$ cat src/rtl/mul_err_pkg.sv
// mul_err_pkg: shared types, widths and LFSR helper for the multiplier error sweep
package mul_err_pkg;
    typedef enum logic [2:0] {IDLE, DRIVE, SETTLE, CAPTURE, DONE} state_e;
    localparam int OP_W   = 8;
    localparam int P_W    = 16;
    localparam int ED_W   = 17;
    localparam int SUM_W  = 32;
    localparam int SSUM_W = 34;
    localparam int CNT_W  = 17;
    localparam logic [P_W-1:0] LFSR_TAPS = 16'h002D;
    function automatic logic [P_W-1:0] lfsr_step(input logic [P_W-1:0] s);
        return {^(s & LFSR_TAPS), s[P_W-1:1]};
    endfunction
endpackage

$ cat src/rtl/mul_err_accum.sv
// mul_err_accum: compares a captured product with the exact one and accumulates error statistics
module mul_err_accum
    import mul_err_pkg::*;
(
    input  logic              clk,
    input  logic              rst,
    input  logic              clr,
    input  logic              en,
    input  logic [OP_W-1:0]   a,
    input  logic [OP_W-1:0]   b,
    input  logic [P_W-1:0]    o,
    output logic [CNT_W-1:0]  samples,
    output logic [CNT_W-1:0]  err_count,
    output logic [SUM_W-1:0]  sum_abs_ed,
    output logic [SSUM_W-1:0] sum_ed,
    output logic [P_W-1:0]    max_ed
);
    logic [P_W-1:0]    exact;
    logic [ED_W-1:0]   ed, abs_full;
    logic [P_W-1:0]    abs_ed;
    logic [CNT_W-1:0]  samples_q, samples_d, err_count_q, err_count_d;
    logic [SUM_W-1:0]  sum_abs_ed_q, sum_abs_ed_d;
    logic [SSUM_W-1:0] sum_ed_q, sum_ed_d;
    logic [P_W-1:0]    max_ed_q, max_ed_d;

    always_comb begin
        exact        = {8'd0, a} * {8'd0, b};
        ed           = {1'b0, exact} - {1'b0, o};
        abs_full     = ed[ED_W-1] ? -ed : ed;
        abs_ed       = abs_full[P_W-1:0];
        samples_d    = samples_q;
        err_count_d  = err_count_q;
        sum_abs_ed_d = sum_abs_ed_q;
        sum_ed_d     = sum_ed_q;
        max_ed_d     = max_ed_q;
        if (clr) begin
            samples_d    = '0;
            err_count_d  = '0;
            sum_abs_ed_d = '0;
            sum_ed_d     = '0;
            max_ed_d     = '0;
        end else if (en) begin
            samples_d    = samples_q + 1'b1;
            err_count_d  = err_count_q + CNT_W'(ed != '0);
            sum_abs_ed_d = sum_abs_ed_q + SUM_W'(abs_ed);
            sum_ed_d     = sum_ed_q + {{(SSUM_W-ED_W){ed[ED_W-1]}}, ed};
            max_ed_d     = (abs_ed > max_ed_q) ? abs_ed : max_ed_q;
        end
    end

    always_ff @(posedge clk) begin
        if (rst) begin
            samples_q    <= '0;
            err_count_q  <= '0;
            sum_abs_ed_q <= '0;
            sum_ed_q     <= '0;
            max_ed_q     <= '0;
        end else begin
            samples_q    <= samples_d;
            err_count_q  <= err_count_d;
            sum_abs_ed_q <= sum_abs_ed_d;
            sum_ed_q     <= sum_ed_d;
            max_ed_q     <= max_ed_d;
        end
    end

    assign samples    = samples_q;
    assign err_count  = err_count_q;
    assign sum_abs_ed = sum_abs_ed_q;
    assign sum_ed     = sum_ed_q;
    assign max_ed     = max_ed_q;
endmodule

$ cat src/rtl/mul8_err_sweep_ctrl.sv
// mul8_err_sweep_ctrl: sweeps operand pairs through an 8x8 approximate multiplier and gathers error statistics
module mul8_err_sweep_ctrl
    import mul_err_pkg::*;
#(
    parameter int              SETTLE_CYCLES = 2,
    parameter logic [P_W-1:0]  LFSR_SEED     = 16'hACE1
) (
    input  logic              clk,
    input  logic              rst,
    input  logic              start,
    input  logic              mode,
    input  logic [P_W-1:0]    num_samples,
    input  logic              abort,
    output logic [OP_W-1:0]   mul_a,
    output logic [OP_W-1:0]   mul_b,
    input  logic [P_W-1:0]    mul_o,
    output logic              busy,
    output logic              done,
    output logic [CNT_W-1:0]  samples,
    output logic [CNT_W-1:0]  err_count,
    output logic [SUM_W-1:0]  sum_abs_ed,
    output logic [SSUM_W-1:0] sum_ed,
    output logic [P_W-1:0]    max_ed
);
    localparam logic [P_W-1:0] SEED = (LFSR_SEED == '0) ? 16'h0001 : LFSR_SEED;
    localparam logic [3:0]     S    = 4'(SETTLE_CYCLES);

    state_e           state_q, state_d;
    logic [3:0]       sc_q, sc_d;
    logic [P_W-1:0]   lfsr_q, lfsr_d;
    logic [CNT_W-1:0] target_q, target_d;
    logic [OP_W-1:0]  a_q, a_d, b_q, b_d;
    logic             mode_q, mode_d, abort_q, abort_d, busy_q, busy_d, done_q, done_d;
    logic             clr, en, last;

    always_comb begin
        state_d  = state_q;
        sc_d     = sc_q;
        lfsr_d   = lfsr_q;
        target_d = target_q;
        a_d      = a_q;
        b_d      = b_q;
        mode_d   = mode_q;
        abort_d  = abort_q;
        busy_d   = busy_q;
        done_d   = done_q;
        clr      = 1'b0;
        en       = 1'b0;
        last     = abort_q || abort || (samples + 1'b1 == target_q);
        case (state_q)
            IDLE, DONE: if (start) begin
                state_d  = DRIVE;
                clr      = 1'b1;
                mode_d   = mode;
                target_d = (mode && num_samples != '0) ? {1'b0, num_samples} : 17'h10000;
                abort_d  = 1'b0;
                busy_d   = 1'b1;
                done_d   = 1'b0;
            end
            DRIVE: begin
                {a_d, b_d} = mode_q ? lfsr_q : samples[P_W-1:0];
                state_d    = (S == 4'd0) ? CAPTURE : SETTLE;
                sc_d       = S - 4'd1;
                abort_d    = abort_q || abort;
            end
            SETTLE: begin
                state_d = (sc_q == 4'd0) ? CAPTURE : SETTLE;
                sc_d    = sc_q - 4'd1;
                abort_d = abort_q || abort;
            end
            CAPTURE: begin
                en      = 1'b1;
                lfsr_d  = mode_q ? lfsr_step(lfsr_q) : lfsr_q;
                state_d = last ? DONE : DRIVE;
                busy_d  = !last;
                done_d  = last;
            end
            default: state_d = IDLE;
        endcase
    end

    always_ff @(posedge clk) begin
        if (rst) begin
            state_q  <= IDLE;
            sc_q     <= '0;
            lfsr_q   <= SEED;
            target_q <= '0;
            a_q      <= '0;
            b_q      <= '0;
            mode_q   <= 1'b0;
            abort_q  <= 1'b0;
            busy_q   <= 1'b0;
            done_q   <= 1'b0;
        end else begin
            state_q  <= state_d;
            sc_q     <= sc_d;
            lfsr_q   <= lfsr_d;
            target_q <= target_d;
            a_q      <= a_d;
            b_q      <= b_d;
            mode_q   <= mode_d;
            abort_q  <= abort_d;
            busy_q   <= busy_d;
            done_q   <= done_d;
        end
    end

    mul_err_accum u_accum (
        .clk        (clk),
        .rst        (rst),
        .clr        (clr),
        .en         (en),
        .a          (a_q),
        .b          (b_q),
        .o          (mul_o),
        .samples    (samples),
        .err_count  (err_count),
        .sum_abs_ed (sum_abs_ed),
        .sum_ed     (sum_ed),
        .max_ed     (max_ed)
    );

    assign mul_a = a_q;
    assign mul_b = b_q;
    assign busy  = busy_q;
    assign done  = done_q;
endmodule

$ cat config.mk
export PLATFORM = asap7
export DESIGN_NAME = mul8_err_sweep_ctrl
export DESIGN_NICKNAME = d
export VERILOG_FILES = /design/src/rtl/mul_err_pkg.sv /design/src/rtl/mul_err_accum.sv /design/src/rtl/mul8_err_sweep_ctrl.sv
export SDC_FILE = /design/constraint.sdc
export NUM_CORES = 1
export LEC_CHECK = 0
export ABC_AREA = 1
export BUFFER_PORTS_ARGS = -buffer_cell BUFx2_ASAP7_75t_R
export CAP_MARGIN = 0
export CORE_ASPECT_RATIO = 1.1
export CORE_MARGIN = 1.5
export CORE_UTILIZATION = 27
export CORNER = TC
export CTS_BUF_LIST = BUFx8_ASAP7_75t_R
export DETAILED_ROUTE_END_ITERATION = 10
export HOLD_SLACK_MARGIN = 10.0
export PLACE_DENSITY = 0.44
export SLEW_MARGIN = 10
export SYNTH_ARGS = -nofsm -noshare
export SYNTH_HDL_FRONTEND = slang
export SYNTH_HIERARCHICAL = 1
export SYNTH_MINIMUM_KEEP_SIZE = 0
export SYNTH_SLANG_ARGS = --single-unit
export TNS_END_PERCENT = 20
$ cat constraint.sdc
# times in ps, capacitances in fF
create_clock -name clk -period 896 [get_ports clk]
set_clock_uncertainty 15 [all_clocks]
set_input_delay 0 -clock clk [delete_from_list [all_inputs] [get_ports clk]]
set_output_delay 0 -clock clk [all_outputs]
set_load 3 [all_outputs]
==> results.py, run 1 <==
metrics = {
    "die": {
        "rows": 112,
        "dieWidth_um": 30.8,
        "die_y_um": 33.6,
        "die_area_mm2": 0.00103,
        "io_pins": 171,
        "start_util_pct": 27.4,
        "core_area_um2": 839,
    },
    "setup_path": {
        "worstPathRequired_ps": 936,
        "path_class": "flop to flop",
        "reg2regPathDepth": 36,
        "critPathMostFrequentCell": "NAND2x1",
        "start_kind": "flop",
        "worstSetupEndpointType": "flop",
        "cp.arrival_ps": 950,
        "slowest_stage": "DFFHQNx1",
        "cp_max_fo": 15,
        "crit_path_max_incr_delay_ps": 54,
    },
    "layout": {
        "drive_above_1_share_pct": 45.3,
        "syn_to_final_growth_pct": 25.7,
        "mostFrequentLayoutCells": "INVx1 (358), BUFx2 (272), BUFx3 (268), DFFHQNx1 (176), NOR2x1 (167)",
        "n_antenna_cell": 0,
        "nets": 2617,
        "fillCellCount": 4205,
        "final_common_cell": "INVx1",
        "stdcell_count": 2821,
    },
    "clocking": {
        "cts_tree": "built",
        "cts_root_buf": "BUFx8",
        "htree_levels": 4,
        "cts_max_path_buffers": 2,
        "cts_buffers": 17,
        "clock_latency_ps": 71,
        "path_clk_slew_ps": 22,
        "cts.sinks": 176,
    },
    "timing": {
        "finalSetupTns_ps": -255,
        "min_period_ps": 910,
        "fin_crit_sh_pct": 102,
        "hold_viol": 0,
        "relSlewSlack_pct": 33.4,
        "setup_viol": 32,
        "drv_slew": 0,
        "holdWs_ps": 16.6,
        "tightest_slew_ps": 213,
        "setup_ws_ps": -14.5,
        "max_freq_ghz": 1.10,
        "rsz0062_at_grt": "yes",
    },
    "synth": {
        "synth_compound_area_share_pct": 22.9,
        "synth_largest_area_cell": "DFFHQNx1",
        "synth_cells": 2004,
        "syn_area_um2": 230,
        "ys_ff_latch": 176,
        "yosys-top-cells-area": "DFFHQNx1 (22%), XOR2x2 (7.9%), INVx1 (7.2%)",
        "synth_top_area_share_pct": 22.3,
        "ys_seq_area_share_pct": 22.3,
        "ys_warn_count": 33,
        "synth_ff_type": "DFFHQNx1",
        "synth-xor-area-share_pct": 11.1,
        "syn_area_per_cell_um2": 0.115,
        "ys_async_sr_fraction_pct": 0,
        "yosys.area_share.adder_pct": 5.05,
        "synth_comb_area_leader": "simple AND/OR/NAND/NOR gates",
        "ys_types": 43,
        "synth_nets": 2094,
        "yosys.area_share.simple_pct": 28.3,
    },
    "route": {
        "viasPerCell": 6.27,
        "post-route-drc-count": 0,
        "wire_per_inst_um": 2.17,
        "ant_nets": 0,
        "via_count": 17700,
        "first_iter_violations": 273,
        "first_pass_iters": 4,
        "routed_wl_um": 6120,
    },
    "place": {
        "gp_congestion": 0.567,
        "place.detailed.hpwl_um": 4940,
        "io_buffers": 170,
        "dp_cells": 2629,
    },
    "run_status": {
        "violations": "negative setup slack",
        "outcome": "complete, but fails checks",
    },
    "global_route": {
        "grt_pass1_wl_um": 9320,
        "track_usage_pct": 7.19,
        "grt_max_degree": 54,
        "overflow": 0,
        "grt_pass1_vias": 17100,
    },
    "pwr": {
        "peakVddDrop_uv": 1370,
        "powerDensity_mw_per_mm2": 4000,
        "leakage_nw": 298,
        "power.total_mw": 1.15,
    },
    "job": {
        "drv_cap": 0,
    },
    "worst_hold_path": {
        "hold_path_depth": 7,
        "hold_class": "input pin to flop",
    },
}
[through the flow]
step                instance area [um2]  util (%)  setup slack, ps
floorplan                           231         -            -44.1
global placement                    267      31.8            -38.6
detailed placement                  267      31.8            -42.2
CTS                                 287      34.2            -7.48
global route                        289      34.4            -60.4
finish                              289      34.4            -14.5
[state kept, by name (all words and copies together) (netlist names), 4 cells and up]
signal / count
mul_b: 8
sc_q: 4
mul_a: 8
target_q: 17
u_accum/sum_ed: 34
u_accum/samples: 17
u_accum/max_ed: 16
u_accum/sum_abs_ed: 32
lfsr_q: 16
u_accum/err_count: 17
[worst max-delay path, delay by kind of cell (launching register included)]
kind	cells	cell delay [ps]
compound gates	10	199
xor+xnor	1	28
fa+ha+maj	3	145
buf+inv	9	186
flops	1	54
simple gates	13	251
[cells by family (layout without fill, tap and decap cells)]
| logic type | after synthesis | after routing |
|---|---|---|
| buffers and inverters | 459 | 995 |
| DFF | 176 | 176 |
| AOI/OAI and AO/OA | 494 | 494 |
| adders and majority gates | 59 | 59 |
| xor gates and xnor gates | 159 | 159 |
| and+or+nand+nor | 657 | 657 |
[power by group]
group / total [mW] / internal [mW] / switching (mW)
logic: 0.715 / 0.352 / 0.363
clock network: 0.179 / 0.0744 / 0.104
registers: 0.260 / 0.252 / 0.00793
[Yosys cell counts (9+ instances only)]
master and n:
NOR3x1 15, AND2x2 119, XOR2x2 113, OR2x2 10
OA21x2 156, NAND2x1 179, AO32x1 19, NAND2x2 13
BUFx2 53, INVx1 380, NOR2x1 171, AOI21x1 98
AO21x1 110, AND3x1 52, NOR2x2 11, BUFx6f 9
NAND3x1 52, DFFHQNx1 176, OAI21x1 88, OR3x1 10
XNOR2x2 40, FAx1 53
[final cells by class]
| type | count | area, um2 | share of cell area (%) |
|---|---|---|---|
| clock inverters | 15 | 2.35 | 0.813 |
| multi-input cells | 1369 | 157 | 54.6 |
| inverters | 387 | 17.5 | 6.07 |
| flip-flops and latches | 176 | 51.3 | 17.8 |
| well taps | 281 | 8.19 | 2.84 |
| repair inverters | 1 | 0.146 | 0.0505 |
| repair buffers | 575 | 48.6 | 16.9 |
| clock buffers | 17 | 2.97 | 1.03 |
[layer usage]
metal	vias to the layer above	global-route usage (%)	wire, um	part of all wire (%)
M5	0	1.08	94	1.5
M7	-	0	0	0
M4	107	2.15	366	6.0
M1	7232	-	-	-
M2	9755	15.6	2470	40
M3	586	15.8	3190	52
M6	0	0	0	0
[repair_timing]
action                                  in CTS  in global routing
resized for setup                           63                 20
pin swaps                                   80                 36
hold endpoints to repair                    37                  0
hold buffers                               102                  0
endpoints found under the setup margin      49                 61
setup buffers                               47                  8
cloned                                       2                  1
[path summary, 6_finish.rpt]
check	from	endpoint	slack (ps)
max	mul_b[5]	u_accum/sum_abs_ed[30]	-14
max reg2reg	mul_b[5]	u_accum/sum_abs_ed[30]	-14
min	num_samples[14]	target_q[14]	17
min reg2reg	lfsr_q[14]	lfsr_q[14]	37
No activity file was read; power rests on OpenSTA's default activity.
==> inputs of run 2 (changes only) <==
--- a/config.mk
+++ b/config.mk
@@ -6,7 +6,6 @@
 export NUM_CORES = 1
 export LEC_CHECK = 0
 export ABC_AREA = 1
-export BUFFER_PORTS_ARGS = -buffer_cell BUFx2_ASAP7_75t_R
 export CAP_MARGIN = 0
 export CORE_ASPECT_RATIO = 1.1
 export CORE_MARGIN = 1.5
@@ -14,8 +13,10 @@
 export CORNER = TC
 export CTS_BUF_LIST = BUFx8_ASAP7_75t_R
 export DETAILED_ROUTE_END_ITERATION = 10
+export DONT_BUFFER_PORTS = 1
 export HOLD_SLACK_MARGIN = 10.0
-export PLACE_DENSITY = 0.44
+export PLACE_DENSITY = 0.42
+export SKIP_LAST_GASP = 1
 export SLEW_MARGIN = 10
 export SYNTH_ARGS = -nofsm -noshare
 export SYNTH_HDL_FRONTEND = slang
==> results.py, run 2 (synthesis gave the netlist of run 1 again) <==
metrics = {
    "timing": {
        "drv_slew": 0,
        "setup_viol": 39,
        "rsz0062_at_grt": "yes",
        "setup_ws_ps": -22.4,
        "max_freq_ghz": 1.09,
        "hold_viol": 0,
        "relSlewSlack_pct": 50.4,
        "fin_crit_sh_pct": 103,
        "min_period_ps": 918,
        "tightest_slew_ps": 159,
    },
    "setup_path": {
        "reg2regPathDepth": 37,
        "cp_top_family": "compound AO/OA/AOI/OAI gates",
        "worstPathRequired_ps": 937,
        "r2r-start": "mul_a[1]",
        "cp.arrival_ps": 959,
        "cp_max_fo": 6,
        "start_kind": "flop",
        "slowest_stage": "DFFHQNx1",
        "r2r_end": "u_accum/sum_abs_ed[24]",
        "path_class": "flop to flop",
        "cp_num_buf_inv": 11,
        "reg2reg_slack_ps": -22,
        "crit_path_max_incr_delay_ps": 55,
        "worstSetupEndpointType": "flop",
    },
    "die": {
        "dieWidth_um": 30.8,
        "die_y_um": 33.6,
        "core_area_um2": 839,
        "io_pins": 171,
        "die_area_mm2": 0.00103,
        "rows": 112,
        "start_util_pct": 27.4,
    },
    "layout": {
        "final_core_util_pct": 33.0,
        "mostFrequentLayoutCells": "INVx1 (365), BUFx3 (253), DFFHQNx1 (176), NAND2x1 (171), NOR2x1 (168)",
        "drive_above_1_share_pct": 41.2,
        "final_common_cell": "INVx1",
        "n_antenna_cell": 0,
        "nets": 2471,
        "largest_reg_flops": 34,
        "syn_to_final_growth_pct": 20.8,
    },
    "pwr": {
        "power.total_mw": 1.15,
        "peakVddDrop_uv": 1340,
        "leakage_nw": 281,
        "powerDensity_mw_per_mm2": 4160,
    },
    "clocking": {
        "cts_buffers": 17,
        "cts_root_buf": "BUFx8",
        "htree_levels": 4,
        "cts.sinks": 176,
        "path_clk_slew_ps": 22,
        "cts_tree": "built",
        "clock_latency_ps": 72,
        "cts_max_path_buffers": 2,
    },
    "route": {
        "dr_wl_m3_um": 3070,
        "first_pass_iters": 5,
        "first_iter_violations": 262,
        "wire_per_inst_um": 2.32,
        "viasPerCell": 6.37,
        "ant_nets": 0,
        "via_count": 17000,
        "post-route-drc-count": 0,
        "wl_m4_um": 515,
        "wl_m2_um": 2410,
        "routed_wl_um": 6210,
    },
    "global_route": {
        "track_usage_pct": 7.30,
        "grt_pass1_wl_um": 9330,
        "grt_pass1_vias": 16500,
        "overflow": 0,
        "grt_max_degree": 74,
    },
    "place": {
        "place.detailed.hpwl_um": 4970,
        "gp_congestion": 0.564,
        "io_buffers": 0,
    },
    "run_status": {
        "outcome": "complete, but fails checks",
        "violations": "negative setup slack",
    },
    "job": {
        "drv_cap": 0,
    },
    "worst_hold_path": {
        "hold_path_depth": 7,
        "whs_endpoint": "target_q[4]",
        "min_from": "num_samples[4]",
        "hold_class": "input pin to flop",
    },
}
-- run 2: cell type report --
class,instances,area [um2]
fillers,4063,562
multi-input cells,1369,157
clock buffers,18,3.15
repair inverters,1,0.146
flip-flops and latches,176,51.3
repair buffers,429,38.4
clock inverters,14,2.32
inverters,387,17.4
well taps,281,8.19
-- run 2: worst reg2reg max path, delay by kind of cell (launching register included) --
family | cells | stage delay (ps)
compound gates | 10 | 226
simple gates | 12 | 216
buf+inv | 11 | 215
fa+ha+maj | 3 | 144
flops | 1 | 55
xor+xnor | 1 | 34
-- run 2: how the worst max path moves through the flow --
stage / from / end / slack, ps / depth (start not counted)
4_1_cts: mul_a[0] / u_accum/sum_abs_ed[24] / -33 / 35
5_1_grt: mul_a[1] / u_accum/sum_abs_ed[24] / -63 / 37
6_report: mul_a[1] / u_accum/sum_abs_ed[24] / -22 / 37
3_3_place_gp: mul_a[1] / u_accum/sum_abs_ed[22] / -43 / 37
3_5_place_dp: mul_a[0] / u_accum/sum_abs_ed[18] / -52 / 36
2_1_floorplan: mul_a[0] / u_accum/sum_ed[32] / -44 / 30
-- run 2: power breakdown --
group	switching, mW	internal [mW]
sequential	0.00775	0.252
combinational	0.357	0.354
clock	0.105	0.0779
total	0.470	0.684
-- run 2: metal layers --
layer | global-route usage [%] | vias to the layer above | share of wire [%]
M5 | 1.85 | 0 | 3.4
M7 | 0 | - | 0
M3 | 15.4 | 583 | 49
M4 | 3.13 | 122 | 8.3
M6 | 0 | 0 | 0
M1 | - | 6942 | -
M2 | 15.0 | 9398 | 39
-- run 2: timing repair --
action,CTS,global route
setup endpoints to repair,54,64
gates resized for setup,35,10
hold buffers,133,0
gates cloned,4,0
pin swaps,71,37
setup buffers,25,10
hold endpoints to repair,106,0
-- run 2: through the flow --
| stage | instance area, um2 | hold WS [ps] | TNS (ps) | instances | setup WS, ps |
|---|---|---|---|---|---|
| floorplan | 231 | -8.37 | -767 | 2004 | -44.1 |
| global placement | 256 | -17.2 | -1282 | 2471 | -42.7 |
| detailed placement | 256 | -17.1 | -1711 | 2471 | -51.8 |
| CTS | 276 | 10.6 | -814 | 2665 | -32.8 |
| global route | 277 | 13.3 | -2723 | 2675 | -62.9 |
| finish | 277 | 19.6 | -429 | 2675 | -22.4 |
==> inputs of run 3 (changes only) <==
--- a/config.mk
+++ b/config.mk
@@ -12,10 +12,11 @@
 export CORE_UTILIZATION = 27
 export CORNER = TC
 export CTS_BUF_LIST = BUFx8_ASAP7_75t_R
+export CTS_CLUSTER_SIZE = 14
 export DETAILED_ROUTE_END_ITERATION = 10
 export DONT_BUFFER_PORTS = 1
 export HOLD_SLACK_MARGIN = 10.0
-export PLACE_DENSITY = 0.42
+export PLACE_DENSITY = 0.48
 export SKIP_LAST_GASP = 1
 export SLEW_MARGIN = 10
 export SYNTH_ARGS = -nofsm -noshare
==> results.py, run 3 (synthesis gave the netlist of run 1 again) <==
metrics = {
    "die": {
        "dieWidth_um": 30.8,
        "start_util_pct": 27.4,
        "io_pins": 171,
        "die_y_um": 33.6,
        "core_area_um2": 839,
        "rows": 112,
        "die_area_mm2": 0.00103,
    },
    "timing": {
        "tightest_slew_ps": 264,
        "setup_ws_ps": -18.5,
        "holdWs_ps": 17.8,
        "hold_viol": 0,
        "setup_viol": 41,
        "min_period_ps": 914,
        "fin_crit_sh_pct": 102,
        "max_freq_ghz": 1.09,
        "rsz0062_at_grt": "yes",
        "drv_slew": 0,
        "relSlewSlack_pct": 17.4,
    },
    "route": {
        "wire_per_inst_um": 2.27,
        "wl_m2_um": 2270,
        "via_count": 17400,
        "first_pass_iters": 4,
        "wl_m4_um": 560,
        "dr_wl_m3_um": 3040,
        "first_iter_violations": 223,
        "ant_nets": 0,
        "viasPerCell": 6.45,
        "post-route-drc-count": 0,
        "routed_wl_um": 6130,
    },
    "setup_path": {
        "reg2regPathDepth": 39,
        "worstPathRequired_ps": 938,
        "worstSetupEndpointType": "flop",
        "path_class": "flop to flop",
        "crit_path_max_incr_delay_ps": 55,
        "start_kind": "flop",
        "slowest_stage": "DFFHQNx1",
        "cp_max_fo": 8,
        "cp.arrival_ps": 956,
    },
    "run_status": {
        "violations": "negative setup slack",
        "outcome": "complete, but fails checks",
    },
    "global_route": {
        "grt-busiest-layer": "M3",
        "grt_max_degree": 69,
        "grt_pass1_wl_um": 9180,
        "grtUsagem4_pct": 3.23,
        "overflow": 0,
        "grt.m2_usage_pct": 14.1,
        "grt_pass1_vias": 16500,
        "track_usage_pct": 7.17,
        "use_m3_pct": 15.1,
    },
    "clocking": {
        "htree_levels": 4,
        "path_clk_slew_ps": 19,
        "cts_tree": "built",
        "cts.sinks": 176,
        "cts_max_path_buffers": 2,
        "clock_latency_ps": 72,
        "cts_root_buf": "BUFx8",
        "cts_buffers": 17,
    },
    "layout": {
        "final_area_um2": 278,
        "nets": 2500,
        "final_common_cell": "INVx1",
        "drive_above_1_share_pct": 42.0,
        "n_antenna_cell": 0,
        "mostFrequentLayoutCells": "INVx1 (363), BUFx3 (285), DFFHQNx1 (176), NAND2x1 (170), NOR2x1 (167)",
        "syn_to_final_growth_pct": 21.2,
        "largest_reg_flops": 34,
        "fillCellCount": 3951,
        "stdcell_count": 2702,
    },
    "place": {
        "dp_cells": 2475,
        "place.detailed.hpwl_um": 4900,
        "place_area_um2": 256,
        "dp_slack_ps": -43.1,
        "gp_congestion": 0.580,
        "io_buffers": 0,
    },
    "worst_hold_path": {
        "hold_class": "input pin to flop",
        "hold_path_depth": 7,
    },
    "job": {
        "drv_cap": 0,
    },
    "pwr": {
        "powerDensity_mw_per_mm2": 4120,
        "power.total_mw": 1.15,
        "leakage_nw": 283,
        "peakVddDrop_uv": 1250,
    },
}
[run 3: cell count changes in the layout (fill, tap and decap cells not counted), sizes merged]
cell / change
INV: +2
BUF: +29
CKINVDC: -4
[run 3: routing by layer]
metal  vias to the layer above  share of wire, %
M2                        9608                37
M5                           2               4.4
M4                         141               9.1
M3                         672                50
M6                           0                 0
M1                        6999                 -
M7                           -                 0
[run 3: final cells by class]
class,instances,area (um2),share of cell area (%)
clock buffer,18,3.15,1.13
timing repair buffer,458,40.4,14.5
inverter,387,17.5,6.28
sequential,176,51.3,18.4
clock inverter,12,0.875,0.314
multi-input combinational,1369,157,56.3
timing repair inverter,1,0.146,0.0524
tap,281,8.19,2.94
[run 3: worst max-delay path: cells and delay by family (launching register included)]
| kind | cells | cell delay, ps |
|---|---|---|
| buf+inv | 11 | 213 |
| xor+xnor | 4 | 129 |
| compound gates | 10 | 207 |
| fa+ha+maj | 3 | 83 |
| flops | 1 | 55 |
| simple gates | 11 | 187 |
[run 3: path summary, 6_finish.rpt]
path	to	from	slack, ps
setup / recovery	u_accum/sum_abs_ed[24]	mul_b[2]	-18
hold / removal	target_q[14]	num_samples[14]	18
setup reg to reg	u_accum/sum_abs_ed[24]	mul_b[2]	-18
hold reg to reg	lfsr_q[14]	lfsr_q[14]	37
[run 3: report_power, final]
group          internal, mW  switching, mW  total, mW
sequential            0.252        0.00945      0.262
clock                0.0729         0.0921      0.165
combinational         0.362          0.358      0.720
[run 3: timing repair]
| item | in CTS | in global routing |
|---|---|---|
| pin swaps | 55 | 81 |
| hold buffers | 137 | 0 |
| gates cloned | 2 | 0 |
| resized for setup | 36 | 14 |
| setup buffers | 34 | 24 |
| setup endpoints to repair | 54 | 64 |
| hold endpoints to repair | 82 | 0 |
[run 3: per-stage QoR]
stage          util (%)  setup TNS, ps
3_3_place_gp       30.5           -859
5_1_grt            33.2          -2694
6_report           33.2           -416
2_1_floorplan         -           -767
4_1_cts            32.8           -392
3_5_place_dp       30.5          -1249
